===== config.mk =====
export PLATFORM = ihp-sg13g2
export DESIGN_NAME = arith_scheduler_flat
export DESIGN_NICKNAME = d
export VERILOG_FILES = /design/src/rtl/arith_scheduler_pkg.sv /design/src/rtl/arith_scheduler_if.sv /design/src/rtl/arith_scheduler_rr_arbiter_2.sv /design/src/rtl/arith_scheduler.sv /design/src/flat_wrapper.sv
export SDC_FILE = /design/constraint.sdc
export NUM_CORES = 1
export LEC_CHECK = 0
export ABC_CLOCK_PERIOD_IN_PS = 3600
export BUFFER_PORTS_ARGS = -buffer_cell sg13g2_buf_2
export CAP_MARGIN = 0
export CORE_UTILIZATION = 35
export CTS_CLUSTER_DIAMETER = 150
export DETAILED_ROUTE_END_ITERATION = 16
export GPL_TIMING_DRIVEN = 0
export PLACE_DENSITY = 0.59
export SYNTH_ARGS = -nofsm -noshare
export SYNTH_HDL_FRONTEND = slang
export SYNTH_SLANG_ARGS = --single-unit

===== constraint.sdc =====
create_clock -name clk -period 3.6 [get_ports clk]
set_input_delay 0.72 -clock clk [delete_from_list [all_inputs] [get_ports clk]]
set_output_delay 0.72 -clock clk [all_outputs]
set_load 0.01 [all_outputs]

===== src/rtl/arith_scheduler_pkg.sv =====
//------------------------------------------------------------------------------
// Module  : arith_sched_pkg
// Purpose : Shared types, sizes and arithmetic unit functions for the
//           arith_scheduler block.
//           - op_e     : requester opcode encoding
//           - state_e  : scheduler FSM states
//           - fixed_adder / fixed_multi / float_multi : the three units
// Number formats:
//           fixed : unsigned Q8.8. Add overflows on carry out. Mul keeps
//                   product bits [23:8] and overflows when any of [31:24]
//                   is set.
//           float : 1 sign, 5 exponent, 10 mantissa bits. Implicit leading
//                   one, no exponent bias, so value = 1.m * 2^e. Overflow
//                   when the normalised exponent exceeds 31. The raw result
//                   keeps the low 5 exponent bits. The mantissa is truncated.
// Rev     : 1.0  initial release
//------------------------------------------------------------------------------
`default_nettype none

package arith_sched_pkg;

  localparam int DATA_W  = 16;
  localparam int NUM_REQ = 2;

  typedef enum logic [1:0] {
    OP_FIX_ADD = 2'b00,
    OP_FIX_MUL = 2'b01,
    OP_FLT_MUL = 2'b10,
    OP_RSVD    = 2'b11
  } op_e;

  typedef enum logic [1:0] {
    S_IDLE = 2'd0,
    S_EXEC = 2'd1,
    S_RESP = 2'd2
  } state_e;

  typedef struct packed {
    logic [DATA_W-1:0] result;
    logic              overflow;
  } unit_out_t;

  function automatic unit_out_t fixed_adder(input logic [15:0] a, input logic [15:0] b);
    unit_out_t  o;
    logic [16:0] sum;
    sum        = 17'(a) + 17'(b);
    o.result   = sum[15:0];
    o.overflow = sum[16];
    return o;
  endfunction

  function automatic unit_out_t fixed_multi(input logic [15:0] a, input logic [15:0] b);
    unit_out_t   o;
    logic [31:0] prod;
    logic [7:0]  unused_frac;
    prod        = 32'(a) * 32'(b);
    unused_frac = prod[7:0];
    o.result    = prod[23:8];
    o.overflow  = |prod[31:24];
    return o;
  endfunction

  function automatic unit_out_t float_multi(input logic [15:0] a, input logic [15:0] b);
    unit_out_t   o;
    logic [10:0] ma, mb;
    logic [21:0] prod;
    logic [6:0]  exp_sum;
    logic [9:0]  man;
    logic [9:0]  unused_lsb;
    ma         = {1'b1, a[9:0]};
    mb         = {1'b1, b[9:0]};
    prod       = 22'(ma) * 22'(mb);
    exp_sum    = 7'(a[14:10]) + 7'(b[14:10]);
    unused_lsb = prod[9:0];
    // Product of two 1.x mantissas lies in [1,4); renormalise when >= 2.
    if (prod[21]) begin
      man     = prod[20:11];
      exp_sum = exp_sum + 7'd1;
    end else begin
      man     = prod[19:10];
    end
    o.result   = {a[15] ^ b[15], exp_sum[4:0], man};
    o.overflow = |exp_sum[6:5];
    return o;
  endfunction

endpackage

`default_nettype wire


===== src/rtl/arith_scheduler_if.sv =====
//------------------------------------------------------------------------------
// Module  : arith_sched_if
// Purpose : Request/response bundle of the arith_scheduler.
//           master : requesters + response consumer (drives requests)
//           slave  : the scheduler
// Signals : req_valid/req_ready (per requester), req_op, req_a, req_b,
//           rsp_valid/rsp_ready, rsp_id, rsp_result, rsp_overflow, rsp_err,
//           busy
// Rev     : 1.0  initial release
//------------------------------------------------------------------------------
`default_nettype none

interface arith_sched_if;
  import arith_sched_pkg::*;

  logic [NUM_REQ-1:0]        req_valid;
  logic [NUM_REQ-1:0]        req_ready;
  logic [2*NUM_REQ-1:0]      req_op;
  logic [DATA_W*NUM_REQ-1:0] req_a;
  logic [DATA_W*NUM_REQ-1:0] req_b;
  logic                      rsp_valid;
  logic                      rsp_ready;
  logic                      rsp_id;
  logic [DATA_W-1:0]         rsp_result;
  logic                      rsp_overflow;
  logic                      rsp_err;
  logic                      busy;

  modport master (
    output req_valid, req_op, req_a, req_b, rsp_ready,
    input  req_ready, rsp_valid, rsp_id, rsp_result, rsp_overflow, rsp_err, busy
  );

  modport slave (
    input  req_valid, req_op, req_a, req_b, rsp_ready,
    output req_ready, rsp_valid, rsp_id, rsp_result, rsp_overflow, rsp_err, busy
  );

endinterface

`default_nettype wire


===== src/rtl/arith_scheduler_rr_arbiter_2.sv =====
//------------------------------------------------------------------------------
// Module  : rr_arbiter_2
// Purpose : Two-way round-robin arbiter. A lone requester always wins; on a
//           tie the priority pointer decides. The pointer moves to the
//           non-granted requester only on an accept strobe.
// Ports   : clk, rst_n (async, active-low)
//           req[1:0]    request vector
//           accept      a grant was taken this cycle
//           grant[1:0]  one-hot grant (combinational)
// Rev     : 1.0  initial release
//------------------------------------------------------------------------------
`default_nettype none

module rr_arbiter_2 (
  input  wire logic       clk,
  input  wire logic       rst_n,
  input  wire logic [1:0] req,
  input  wire logic       accept,
  output logic      [1:0] grant
);

  logic ptr;

  always_comb begin
    grant = 2'b00;
    case (req)
      2'b01:   grant = 2'b01;
      2'b10:   grant = 2'b10;
      2'b11:   grant = ptr ? 2'b10 : 2'b01;
      default: grant = 2'b00;
    endcase
  end

  // After granting requester 0 the pointer favours 1, and vice versa.
  always_ff @(posedge clk or negedge rst_n) begin
    if (!rst_n) begin
      ptr <= 1'b0;
    end else if (accept) begin
      ptr <= grant[0];
    end
  end

endmodule

`default_nettype wire


===== src/rtl/arith_scheduler.sv =====
//------------------------------------------------------------------------------
// Module  : arith_scheduler
// Purpose : Accepts one arithmetic request at a time from two requesters
//           (round-robin), executes it for EXEC_CYCLES cycles and holds the
//           response until the consumer takes it.
// Params  : EXEC_CYCLES  cycles spent in EXEC per operation (1..8)
// Ports   : clk, rst_n (async, active-low)
//           bus  arith_sched_if.slave (request/response bundle and busy)
// Config  : ARITH_SCHED_SATURATE_EN  when defined, overflowing results
//           saturate (fixed: 16'hFFFF, float: {sign,5'b11111,10'b0});
//           otherwise the wrapped unit output is returned.
// Rev     : 1.0  initial release
//------------------------------------------------------------------------------
`default_nettype none

module arith_scheduler
  import arith_sched_pkg::*;
#(
  parameter int EXEC_CYCLES = 1
) (
  input wire logic      clk,
  input wire logic      rst_n,
  arith_sched_if.slave  bus
);

  localparam int         CNT_W    = 3;
  localparam [CNT_W-1:0] CNT_LOAD = CNT_W'(EXEC_CYCLES - 1);

  state_e             state, state_nxt;
  logic [CNT_W-1:0]   cnt;
  op_e                op_q;
  logic [DATA_W-1:0]  a_q, b_q;
  logic               id_q;
  logic               rsp_id_q;
  logic [DATA_W-1:0]  rsp_result_q;
  logic               rsp_overflow_q;
  logic               rsp_err_q;

  logic [1:0]         grant;
  logic               accept;
  logic               accept_id;
  unit_out_t          unit;
  logic               err_nxt;

  rr_arbiter_2 u_arb (
    .clk    (clk),
    .rst_n  (rst_n),
    .req    (bus.req_valid),
    .accept (accept),
    .grant  (grant)
  );

  // Held low throughout reset even though the arbiter output is live.
  assign bus.req_ready = (state == S_IDLE && rst_n) ? grant : 2'b00;
  assign accept        = |(bus.req_valid & bus.req_ready);
  assign accept_id     = bus.req_ready[1];

  assign bus.rsp_valid    = (state == S_RESP);
  assign bus.busy         = (state != S_IDLE);
  assign bus.rsp_id       = rsp_id_q;
  assign bus.rsp_result   = rsp_result_q;
  assign bus.rsp_overflow = rsp_overflow_q;
  assign bus.rsp_err      = rsp_err_q;

  always_comb begin
    state_nxt = state;
    case (state)
      S_IDLE:  if (accept)        state_nxt = S_EXEC;
      S_EXEC:  if (cnt == '0)     state_nxt = S_RESP;
      S_RESP:  if (bus.rsp_ready) state_nxt = S_IDLE;
      default:                    state_nxt = S_IDLE;
    endcase
  end

  // Unit selection from the latched opcode; reserved opcode yields zero.
  always_comb begin
    unit    = '0;
    err_nxt = 1'b0;
    case (op_q)
      OP_FIX_ADD: unit    = fixed_adder(a_q, b_q);
      OP_FIX_MUL: unit    = fixed_multi(a_q, b_q);
      OP_FLT_MUL: unit    = float_multi(a_q, b_q);
      default:    err_nxt = 1'b1;
    endcase
`ifdef ARITH_SCHED_SATURATE_EN
    if (unit.overflow) begin
      unit.result = (op_q == OP_FLT_MUL) ? {unit.result[15], 5'b11111, 10'b0}
                                         : 16'hFFFF;
    end
`else
    // Wrapped unit output is passed through unchanged.
`endif
  end

  always_ff @(posedge clk or negedge rst_n) begin
    if (!rst_n) begin
      state          <= S_IDLE;
      cnt            <= '0;
      op_q           <= OP_FIX_ADD;
      a_q            <= '0;
      b_q            <= '0;
      id_q           <= 1'b0;
      rsp_id_q       <= 1'b0;
      rsp_result_q   <= '0;
      rsp_overflow_q <= 1'b0;
      rsp_err_q      <= 1'b0;
    end else begin
      state <= state_nxt;
      if (accept) begin
        op_q <= op_e'(accept_id ? bus.req_op[3:2] : bus.req_op[1:0]);
        a_q  <= accept_id ? bus.req_a[31:16] : bus.req_a[15:0];
        b_q  <= accept_id ? bus.req_b[31:16] : bus.req_b[15:0];
        id_q <= accept_id;
        cnt  <= CNT_LOAD;
      end else if (state == S_EXEC) begin
        if (cnt == '0) begin
          rsp_id_q       <= id_q;
          rsp_result_q   <= unit.result;
          rsp_overflow_q <= unit.overflow;
          rsp_err_q      <= err_nxt;
        end else begin
          cnt <= cnt - 1'b1;
        end
      end
    end
  end

endmodule

`default_nettype wire


===== src/flat_wrapper.sv =====
// flat-port wrapper written by rule: the top's interface ports become plain ports
module arith_scheduler_flat import arith_sched_pkg::*;
#(
  parameter int EXEC_CYCLES = 1
)
  (clk, rst_n, bus_req_valid, bus_req_op, bus_req_a, bus_req_b, bus_rsp_ready, bus_req_ready, bus_rsp_valid, bus_rsp_id, bus_rsp_result, bus_rsp_overflow, bus_rsp_err, bus_busy);
  arith_sched_if bus_i ();
  input wire logic clk;
  input wire logic rst_n;
  input wire logic [$bits(bus_i.req_valid)-1:0] bus_req_valid;
  input wire logic [$bits(bus_i.req_op)-1:0] bus_req_op;
  input wire logic [$bits(bus_i.req_a)-1:0] bus_req_a;
  input wire logic [$bits(bus_i.req_b)-1:0] bus_req_b;
  input wire logic [$bits(bus_i.rsp_ready)-1:0] bus_rsp_ready;
  output wire logic [$bits(bus_i.req_ready)-1:0] bus_req_ready;
  output wire logic [$bits(bus_i.rsp_valid)-1:0] bus_rsp_valid;
  output wire logic [$bits(bus_i.rsp_id)-1:0] bus_rsp_id;
  output wire logic [$bits(bus_i.rsp_result)-1:0] bus_rsp_result;
  output wire logic [$bits(bus_i.rsp_overflow)-1:0] bus_rsp_overflow;
  output wire logic [$bits(bus_i.rsp_err)-1:0] bus_rsp_err;
  output wire logic [$bits(bus_i.busy)-1:0] bus_busy;
  assign bus_i.req_valid = bus_req_valid;
  assign bus_i.req_op = bus_req_op;
  assign bus_i.req_a = bus_req_a;
  assign bus_i.req_b = bus_req_b;
  assign bus_i.rsp_ready = bus_rsp_ready;
  assign bus_req_ready = bus_i.req_ready;
  assign bus_rsp_valid = bus_i.rsp_valid;
  assign bus_rsp_id = bus_i.rsp_id;
  assign bus_rsp_result = bus_i.rsp_result;
  assign bus_rsp_overflow = bus_i.rsp_overflow;
  assign bus_rsp_err = bus_i.rsp_err;
  assign bus_busy = bus_i.busy;
  arith_scheduler #(.EXEC_CYCLES(EXEC_CYCLES)) u_core (.clk(clk), .rst_n(rst_n), .bus(bus_i));
endmodule

==> results of run 1 <==
final timing paths:
check	end	slack (ns)	startpoint
setup / recovery	u_core.bus.rsp_overflow	-0.57	u_core.a_q[8]
hold / removal	u_core.bus.rsp_result[6]	0.28	u_core.bus.rsp_result[6]
setup reg to reg	u_core.bus.rsp_overflow	-0.57	u_core.a_q[8]
hold reg to reg	u_core.bus.rsp_result[6]	0.28	u_core.bus.rsp_result[6]
max in group asynchronous	u_core.b_q[1]	2.06	rst_n
min in group asynchronous	u_core.bus.rsp_result[14]	0.95	rst_n
worst register-to-register path, delay by kind of cell, from the launching register on:
kind                      cells  stage delay [ns]
buffers and inverters        11             1.60
DFF                           1             0.17
xor gates and xnor gates      5             0.77
AOI/OAI and AO/OA             8             0.77
and+or+nand+nor               5             0.61
muxes                         1             0.14
routing by layer:
| metal | GRT usage (%) | routed length [um] | share of wire, % | vias up |
|---|---|---|---|---|
| Metal1 | - | - | - | 13431 |
| Metal2 | 27.7 | 56900 | 44 | 12539 |
| Metal3 | 20.0 | 57400 | 44 | 1543 |
| Metal4 | 1.69 | 14000 | 11 | 82 |
| Metal5 | 0.171 | 1100 | 0.85 | - |
flip-flops by register name, summed over array words and instances, names as in the netlist:
name                     cells
u_core.bus.rsp_id            1
u_core.bus.rsp_err           1
u_core.b_q                  16
u_core.id_q                  1
u_core.bus.rsp_overflow      1
u_core.u_arb.ptr             1
u_core.cnt                   3
u_core.op_q                  2
u_core.bus.rsp_result       16
u_core.a_q                  16
u_core.state                 2
layout make-up:
cell class	count	area, um^2	share of cell area (%)
Buffer	347	4270	8.94
Clock buffer	17	771	1.61
Clock inverter	4	21.8	0.0456
Inverter	126	729	1.53
Multi-Input combinational cell	3032	31700	66.4
Sequential cell	60	2950	6.18
Timing Repair Buffer	680	7300	15.3
per-stage QoR:
step | TNS, ns | std cells | hold WS (ns) | setup WS [ns] | instance area [um^2]
after floorplan | 0 | 3591 | 0.288 | 0.0887 | 38400
after global placement | -10.81 | 3686 | 0.275 | -0.856 | 39300
after detailed placement | -34.41 | 3859 | 0.277 | -2.36 | 40600
after CTS | -6.58 | 4222 | 0.282 | -0.516 | 47000
after global routing | -12.84 | 4266 | 0.298 | -0.890 | 47800
final | -8.05 | 4266 | 0.283 | -0.572 | 47800
repair_timing:
| item | 4_1_cts | 5_1_grt |
|---|---|---|
| resized for setup | 488 | 60 |
| hold buffers | 0 | 0 |
| pin swaps | 263 | 108 |
| setup buffers | 371 | 58 |
| setup endpoints to repair | 17 | 17 |
placed cells by master, fill, tap and decap left out, types with 116 or more instances in the layout:
master   Yosys  layout
inv_1      122     116
o21ai_1    406     406
xnor2_1    433     433
xor2_1     160     160
nor2_1     283     265
buf_2       62     230
buf_1      241     606
nand2_1    509     462
a21oi_1    289     251
Yosys cell counts (all sizes together) (94+ instances only):
| cell type | number |
|---|---|
| nor2 | 284 |
| buf | 373 |
| nand3 | 97 |
| a21oi | 295 |
| xnor2 | 433 |
| a21o | 104 |
| inv | 126 |
| a22oi | 98 |
| nand2 | 518 |
| and2 | 94 |
| o21ai | 406 |
| xor2 | 160 |
kinds of logic (layout without fill, tap and decap cells):
group,count (synthesis),in the layout,share of synthesized area [%]
buffers and inverters,499,1174,11.5
DFF,60,60,7.65
muxes,44,44,2.08
AOI/OAI and AO/OA,954,954,24.8
xor gates and xnor gates,593,593,22.4
and+or+nand+nor,1441,1441,31.7
==> results.ini, run 1 <==
[cts]
clkTransAtPathRegs_ns = 0.02
cts_max_level = 4
cts.sinks = 60
numCtsBuffers = 17
clockRootBuffer = buf_16
cts_tree = built
max-clock-path-buffers = 2
clk_latency_ns = 0.23

[cells_and_area]
fill_cells = 7010
area_delta_synth_final_pct = 24.2
antennaDiodeCount = 0
nets = 4337
final_util_pct = 43.9
final_layout_size_suffix_gt1_share_pct = 14.3

[floorplan]
die_y_um = 366
die_w_um = 366
die-area_mm2 = 0.134
coreArea_mm2 = 0.109
core.rowCount = 87
start_util_pct = 35.4
num_tap_cells = 0
io_pins = 96

[logic_synthesis]
ys_types = 38
syn-cell-area_mm2 = 0.0384
netlist_instances = 3591
yosys_warnings = 1
ys_dominant_reg_cell = dfrbpq_1
yosysSeqAreaShare_pct = 7.65
synth_top_cell_area_share_pct = 16.3
ys_ff_latch = 60
syn-num-nets = 3664
yosysTopAreaCell = xnor2_1
avgSynthCellArea_um2 = 10.7
synth_area_leaders = xnor2_1 (16%), nand2_1 (9.6%), o21ai_1 (9.6%), dfrbpq_1 (7.6%), a21oi_1 (6.8%)

[timing]
drv_fanout = 1
tightest_slew_ns = 0.372
clock.fmax_ghz = 0.240
finClkSkew_ns = 0.0256
slew_headroom_pct = 85.2
fin_crit_ns = 4.17
slew_violations = 0
fin_ws_ns = -0.572
rsz0062_at_grt = yes
finalCritPeriodShare_pct = 116
setup_viol = 17
hold_violations = 0

[global_route]
grt_usage_pct = 12.2
grt_max_degree = 17
grt_antenna_before_repair = 1
grt.overflow.total = 0
grt_first_pass_wirelength_um = 188000
grt_pass1_vias = 26169

[placement]
dp_hpwl_um = 104000
place.gp.congestion = 0.576
portBuffers = 95

[worst_setup_path]
arrival_ns = 4.28
crit_type = flop to flop
critical_path.endpoint_type = flop
crit_path_max_fanout = 8
cp_slowest_cell = xor2_1
reg2regPathDepth = 30
critical_path_buf_inv_count = 11
cp-start-kind = flop
max_stage_delay_ns = 0.20
cpMostUsedCell = buf_2
worstSetupPathDepth = 30
critPathRequiredTime_ns = 3.71
crit_family = buffers and inverters

[routing]
drtAntennaViolNets = 0
drcViolationCount = 0
vias_per_cell = 6.47
drt_iter0_drc = 2155
wl_um = 129000
wl_per_cell_um = 30.3
vias = 27595
drt-pass1-iter-count = 5

[worst_hold_path]
min_path_cells = 2
hold_path_class = flop to flop

[status]
status = finished with violations
violations = fanout limit, setup timing

[job]
maxCapViolCount = 0

Power of run 1 is left out: the tool's default activity adds up to more than one toggle a clock period on the data nets, which glitch-free logic cannot reach.
==> run 2: changes to the inputs <==
ABC_AREA = 1   (was not set)
PLACE_DENSITY = 0.61   (was 0.59)
==> results.ini, run 2 <==
[status]
status = finished with violations  ; unchanged
violations = fanout limit, setup timing  ; unchanged

[worst_setup_path]
crit_path_max_fanout = 8  ; unchanged
crit_family = simple AND/OR/NAND/NOR gates  ; was buffers and inverters
cp-start-kind = flop  ; unchanged
cpMostUsedCell = nand2_2  ; was buf_2
crit_type = flop to flop  ; unchanged
cp_slowest_cell = dfrbpq_1  ; was xor2_1
critPathRequiredTime_ns = 3.71  ; about the same
arrival_ns = 4.43  ; was 4.28 ns
critical_path_buf_inv_count = 11  ; unchanged
critical_path.endpoint_type = flop  ; unchanged
max_stage_delay_ns = 0.19  ; was 0.20 ns

[cts]
clockRootBuffer = buf_16  ; unchanged
cts.sinks = 60  ; unchanged
numCtsBuffers = 17  ; unchanged
max-clock-path-buffers = 2  ; unchanged
clk_latency_ns = 0.23  ; about the same
clkTransAtPathRegs_ns = 0.03  ; was 0.02 ns
cts_max_level = 4  ; unchanged
cts_tree = built  ; unchanged
ctsHoldBuffers = 0  ; unchanged

[floorplan]
core.rowCount = 76  ; was 87
die-area_mm2 = 0.106  ; was 0.134 mm^2
coreArea_mm2 = 0.0834  ; was 0.109 mm^2
start_util_pct = 35.5  ; was 35.4%
num_tap_cells = 0  ; unchanged
die_y_um = 326  ; was 366 um
io_pins = 96  ; unchanged
die_w_um = 326  ; was 366 um

[cells_and_area]
seqCellArea_mm2 = 0.00296  ; was 0.00295 mm^2
antennaDiodeCount = 0  ; unchanged
final_layout_size_suffix_gt1_share_pct = 14.0  ; was 14.3%
area_delta_synth_final_pct = 23.7  ; was 24.2%
final_design_area_no_fill_mm2 = 0.0366  ; was 0.0478 mm^2
multi_input_area_mm2 = 0.0239  ; was 0.0317 mm^2
final_cell_mix = nand2_1 (521), buf_1 (475), inv_1 (355)  ; was buf_1 (606), nand2_1 (462), xnor2_1 (433)
finalNonFillerCells = 3516  ; was 4266
nets = 3587  ; was 4337
final_common_cell = nand2_1  ; was buf_1
fill_cells = 5507  ; was 7010

[global_route]
grt_usage_pct = 10.8  ; was 12.2%
grt_antenna_before_repair = 0  ; was 1
grt.overflow.total = 0  ; unchanged
grt_first_pass_wirelength_um = 132000  ; was 188000 um
grt_max_degree = 17  ; unchanged
grt_pass1_vias = 19195  ; was 26169

[logic_synthesis]
ys_dominant_reg_cell = dfrbpq_1  ; unchanged
yosysTopAreaCell = xnor2_1  ; unchanged
syn-cell-area_mm2 = 0.0296  ; was 0.0384 mm^2
syn-num-nets = 2960  ; was 3664
synth_area_leaders = xnor2_1 (15%), nand2_1 (14%), xor2_1 (11%), dfrbpq_1 (9.9%), nor2_1 (6.9%)  ; was xnor2_1 (16%), nand2_1 (9.6%), o21ai_1 (9.6%), dfrbpq_1 (7.6%), a21oi_1 (6.8%)
synth_top_cell_area_share_pct = 15.4  ; was 16.3%
avgSynthCellArea_um2 = 10.3  ; was 10.7 um^2
netlist_instances = 2887  ; was 3591
ys_types = 33  ; was 38
synth_commonest_cells = nand2_1 (589), inv_1 (360), xnor2_1 (315)  ; was nand2_1 (509), xnor2_1 (433), o21ai_1 (406)
yosysSeqAreaShare_pct = 9.92  ; was 7.65%
yosys_warnings = 1  ; unchanged
synthMostInstantiatedCell = nand2_1  ; unchanged
ys_ff_latch = 60  ; unchanged

[routing]
wl_metal4_um = 7270  ; was 14000 um
drcViolationCount = 0  ; unchanged
wl_metal2_um = 45200  ; was 56900 um
vias_per_cell = 5.85  ; was 6.47
drt_iter0_drc = 1429  ; was 2155
drtAntennaViolNets = 0  ; unchanged
dr_wl_metal3_um = 35500  ; was 57400 um
vias = 20555  ; was 27595
wl_um = 88300  ; was 129000 um
drt-pass1-iter-count = 5  ; unchanged
wl_per_cell_um = 25.1  ; was 30.3 um

[job]
maxCapViolCount = 0  ; unchanged

[timing]
hold_violations = 0  ; unchanged
clock.fmax_ghz = 0.231  ; was 0.240 GHz
fin_ws_ns = -0.721  ; was -0.572 ns
slew_headroom_pct = 82.6  ; was 85.2%
finClkSkew_ns = 0.0168  ; was 0.0256 ns
tightest_slew_ns = 0.436  ; was 0.372 ns
setup_viol = 15  ; was 17
slew_violations = 0  ; unchanged
fin_crit_ns = 4.32  ; was 4.17 ns
hold_ws_ns = 0.285  ; was 0.283 ns
drv_fanout = 1  ; unchanged
rsz0062_at_grt = yes  ; unchanged
finalCritPeriodShare_pct = 120  ; was 116%

[placement]
portBuffers = 95  ; unchanged
dp_cells = 3080  ; was 3859
pre_cts_ws_ns = -1.19  ; was -2.36 ns
dpl_cell_area_mm2 = 0.0312  ; was 0.0406 mm^2
dp_hpwl_um = 70300  ; was 104000 um
place.gp.congestion = 0.536  ; was 0.576

[worst_hold_path]
hold_path_class = flop to flop  ; unchanged

## run 2: cells by family after synthesis
| family | Yosys count | share of synthesized area, % |
|---|---|---|
| xor+xnor | 548 | 26.8 |
| flops | 60 | 9.92 |
| compound gates | 489 | 16.3 |
| simple gates | 1320 | 35.9 |
| buf+inv | 470 | 11.1 |
## run 2: worst reg2reg max path: cells and delay by family, from the launching register on
family | cells | stage delay (ns)
buffers and inverters | 11 | 1.03
AND/OR/NAND/NOR | 21 | 1.55
AO/OA/AOI/OAI | 3 | 0.36
flip-flops | 1 | 0.19
XOR/XNOR | 8 | 1.08
## run 2: per-layer routing
metal   vias to the layer above  share of wire [%]  track usage, %
Metal1                    10346                  -               -
Metal2                     9276                 51            27.6
Metal3                      908                 40            15.7
Metal4                       25                8.2           0.856
Metal5                        -               0.35          0.0483
## run 2: path summary, 6_finish.rpt
check,to,startpoint,slack (ns),cells past startpoint
worst min-delay path,u_core.cnt[1],u_core.cnt[1],0.29,1
worst min register to register,u_core.cnt[1],u_core.cnt[1],0.29,1
worst max-delay path,u_core.bus.rsp_overflow,u_core.b_q[2],-0.72,43
min in group asynchronous,u_core.bus.rsp_result[14],rst_n,0.79,1
max in group asynchronous,u_core.bus.rsp_result[10],rst_n,2.13,3
worst max register to register,u_core.bus.rsp_overflow,u_core.b_q[2],-0.72,43
## run 2: timing repair
item | 4_1_cts | 5_1_grt
pin swaps | 146 | 133
setup buffers | 403 | 102
resized for setup | 245 | 82
gates cloned | 0 | 0
endpoints found under the setup margin | 19 | 18
## run 2: metrics by stage
step | util, % | setup TNS, ns
final | 43.9 | -4.23
after global routing | 43.9 | -10.28
after CTS | 43.3 | -5.96
after detailed placement | 37.4 | -15.65
after global placement | 36.6 | -2.66
after floorplan | - | 0
## run 2: layout make-up
cell class                 instances  area share (%)
sequential                        60            8.07
buffer                            99            3.84
clock inverter                     4          0.0594
timing repair buffer             612            15.1
clock buffer                      17            2.10
multi-input combinational       2357            65.2
inverter                         367            5.55
Power of run 2 is left out for the same reason.
==> run 3: changes to the inputs <==
ABC_AREA = not set   (was 1)
==> results.ini, run 3 (synthesis gave the netlist of run 1 again) <==
[floorplan]
io_pins = 96  ; unchanged
die_w_um = 366  ; was 326 um
die_y_um = 366  ; was 326 um
coreArea_mm2 = 0.109  ; was 0.0834 mm^2
core.rowCount = 87  ; was 76
num_tap_cells = 0  ; unchanged
die-area_mm2 = 0.134  ; was 0.106 mm^2
start_util_pct = 35.4  ; was 35.5%

[cells_and_area]
area_delta_synth_final_pct = 26.6  ; was 23.7%
final_cell_mix = buf_1 (691), nand2_1 (454), xnor2_1 (433)  ; was nand2_1 (521), buf_1 (475), inv_1 (355)
fill_cells = 6975  ; was 5507
final_common_cell = buf_1  ; was nand2_1
final_util_pct = 44.8  ; was 43.9%
final_design_area_no_fill_mm2 = 0.0487  ; was 0.0366 mm^2
multi_input_area_mm2 = 0.0318  ; was 0.0239 mm^2
final_layout_size_suffix_gt1_share_pct = 14.6  ; was 14.0%
seqCellArea_mm2 = 0.00295  ; was 0.00296 mm^2
antennaDiodeCount = 0  ; unchanged
nets = 4428  ; was 3587

[timing]
setup_viol = 17  ; was 15
rsz0062_at_grt = yes  ; unchanged
drv_fanout = 1  ; unchanged
finalCritPeriodShare_pct = 118  ; was 120%
clock.fmax_ghz = 0.235  ; was 0.231 GHz
fin_crit_ns = 4.25  ; was 4.32 ns
slew_headroom_pct = 85.3  ; was 82.6%
setup_tns_ns = -8.51  ; was -4.23 ns
finClkSkew_ns = 0.00702  ; was 0.0168 ns
tightest_slew_ns = 0.369  ; was 0.436 ns
slew_violations = 0  ; unchanged
hold_violations = 0  ; unchanged
fin_ws_ns = -0.655  ; was -0.721 ns

[cts]
clkTransAtPathRegs_ns = 0.03  ; about the same
cts_max_level = 4  ; unchanged
clk_latency_ns = 0.22  ; was 0.23 ns
numCtsBuffers = 17  ; unchanged
max-clock-path-buffers = 2  ; unchanged
clockRootBuffer = buf_16  ; unchanged
cts_tree = built  ; unchanged
cts.sinks = 60  ; unchanged

[placement]
dp_hpwl_um = 103000  ; was 70300 um
pre_cts_ws_ns = -2.34  ; was -1.19 ns
place.gp.congestion = 0.563  ; was 0.536
portBuffers = 95  ; unchanged
dpl_cell_area_mm2 = 0.0406  ; was 0.0312 mm^2

[worst_setup_path]
cp-start-kind = flop  ; unchanged
crit_path_max_fanout = 8  ; unchanged
arrival_ns = 4.36  ; was 4.43 ns
reg2regPathDepth = 27  ; was 43
critPathRequiredTime_ns = 3.70  ; was 3.71 ns
critical_path.endpoint_type = flop  ; unchanged
r2r_start = u_core.a_q[1]  ; was u_core.b_q[2]
ff2ff_setup_slack_ns = -0.65  ; was -0.72 ns
timing.rr.end = u_core.bus.rsp_overflow  ; unchanged
crit_type = flop to flop  ; unchanged

[routing]
wl_per_cell_um = 29.9  ; was 25.1 um
drt_iter0_drc = 2686  ; was 1429
vias = 28339  ; was 20555
drcViolationCount = 0  ; unchanged
drt-pass1-iter-count = 5  ; unchanged
drtAntennaViolNets = 0  ; unchanged
vias_per_cell = 6.50  ; was 5.85
wl_um = 130000  ; was 88300 um

[global_route]
grt_antenna_before_repair = 2  ; was 0
grt_max_degree = 17  ; unchanged
grt_usage_pct = 12.1  ; was 10.8%
grt_first_pass_wirelength_um = 186000  ; was 132000 um
grt_pass1_vias = 26053  ; was 19195
grt.overflow.total = 0  ; unchanged

[job]
maxCapViolCount = 0  ; unchanged

[status]
violations = fanout limit, setup timing  ; unchanged
status = finished with violations  ; unchanged

[worst_hold_path]
hold_path_class = flop to flop  ; unchanged
min_to = u_core.bus.rsp_result[2]  ; was u_core.cnt[1]
min_path_cells = 2  ; was 1
hp-start = u_core.bus.rsp_result[2]  ; was u_core.cnt[1]

==> run 3: cell count changes in the layout (fill, tap and decap cells not counted), moves of 84 or more <==
| cell | delta |
|---|---|
| buf_1 | +216 |
| o21ai_1 | +273 |
| inv_1 | -236 |
| buf_2 | +87 |
| nand2_2 | -84 |
| xnor2_1 | +118 |
==> run 3: worst max path at each step <==
stage | from | end | slack, ns | depth (start not counted)
finish | u_core.a_q[1] | u_core.bus.rsp_overflow | -0.65 | 27
global route | u_core.b_q[5] | u_core.bus.rsp_result[15] | -0.97 | 29
CTS | u_core.a_q[0] | u_core.bus.rsp_overflow | -0.56 | 33
detailed placement | u_core.b_q[9] | u_core.bus.rsp_result[0] | -2.34 | 36
global placement | u_core.a_q[0] | u_core.bus.rsp_overflow | -0.87 | 29
floorplan | u_core.b_q[2] | u_core.bus.rsp_overflow | 0.09 | 29
==> run 3: layout make-up <==
type | count | area share (%)
Multi-Input combinational cell | 3032 | 65.4
Timing Repair Buffer | 766 | 16.4
Buffer | 352 | 9.10
Sequential cell | 60 | 6.06
Clock buffer | 17 | 1.58
Inverter | 126 | 1.47
Clock inverter | 4 | 0.0447
==> run 3: layer usage <==
layer | track usage (%) | vias up | share of wire (%) | wire length [um]
Metal2 | 27.4 | 12900 | 44 | 56900
Metal1 | - | 13613 | - | -
Metal5 | 0.0563 | - | 0.90 | 1180
Metal3 | 19.7 | 1721 | 43 | 56700
Metal4 | 1.94 | 105 | 12 | 15800
==> run 3: critical path: stages (launching register included) <==
cell      delay [ns]
dfrbpq_1        0.19
buf_8           0.10
buf_8           0.08
buf_8           0.09
nand2_1         0.12
xnor2_1         0.18
buf_2           0.15
mux2_1          0.17
a221oi_1        0.27
xnor2_1         0.15
buf_2           0.14
xnor2_1         0.11
xnor2_1         0.14
xor2_1          0.17
xnor2_1         0.14
xnor2_1         0.21
nor4_2          0.10
a221oi_1        0.31
buf_2           0.17
a22oi_1         0.10
buf_8           0.11
o21ai_1         0.16
a22oi_1         0.13
o21ai_1         0.14
a21oi_2         0.10
mux2_1          0.15
and4_1          0.17
a21oi_2         0.05
==> run 3: what timing repair did <==
action,in CTS,in global routing
setup buffers,384,132
endpoints found under the setup margin,18,18
pin swaps,247,213
hold buffers,0,0
resized for setup,463,118
==> run 3: per-stage QoR <==
step	instances	hold slack, ns
6_report	4357	0.282
5_1_grt	4357	0.301
4_1_cts	4239	0.286
3_5_place_dp	3860	0.281
3_3_place_gp	3686	0.274
2_1_floorplan	3591	0.288
Power of run 3 is left out for the same reason.
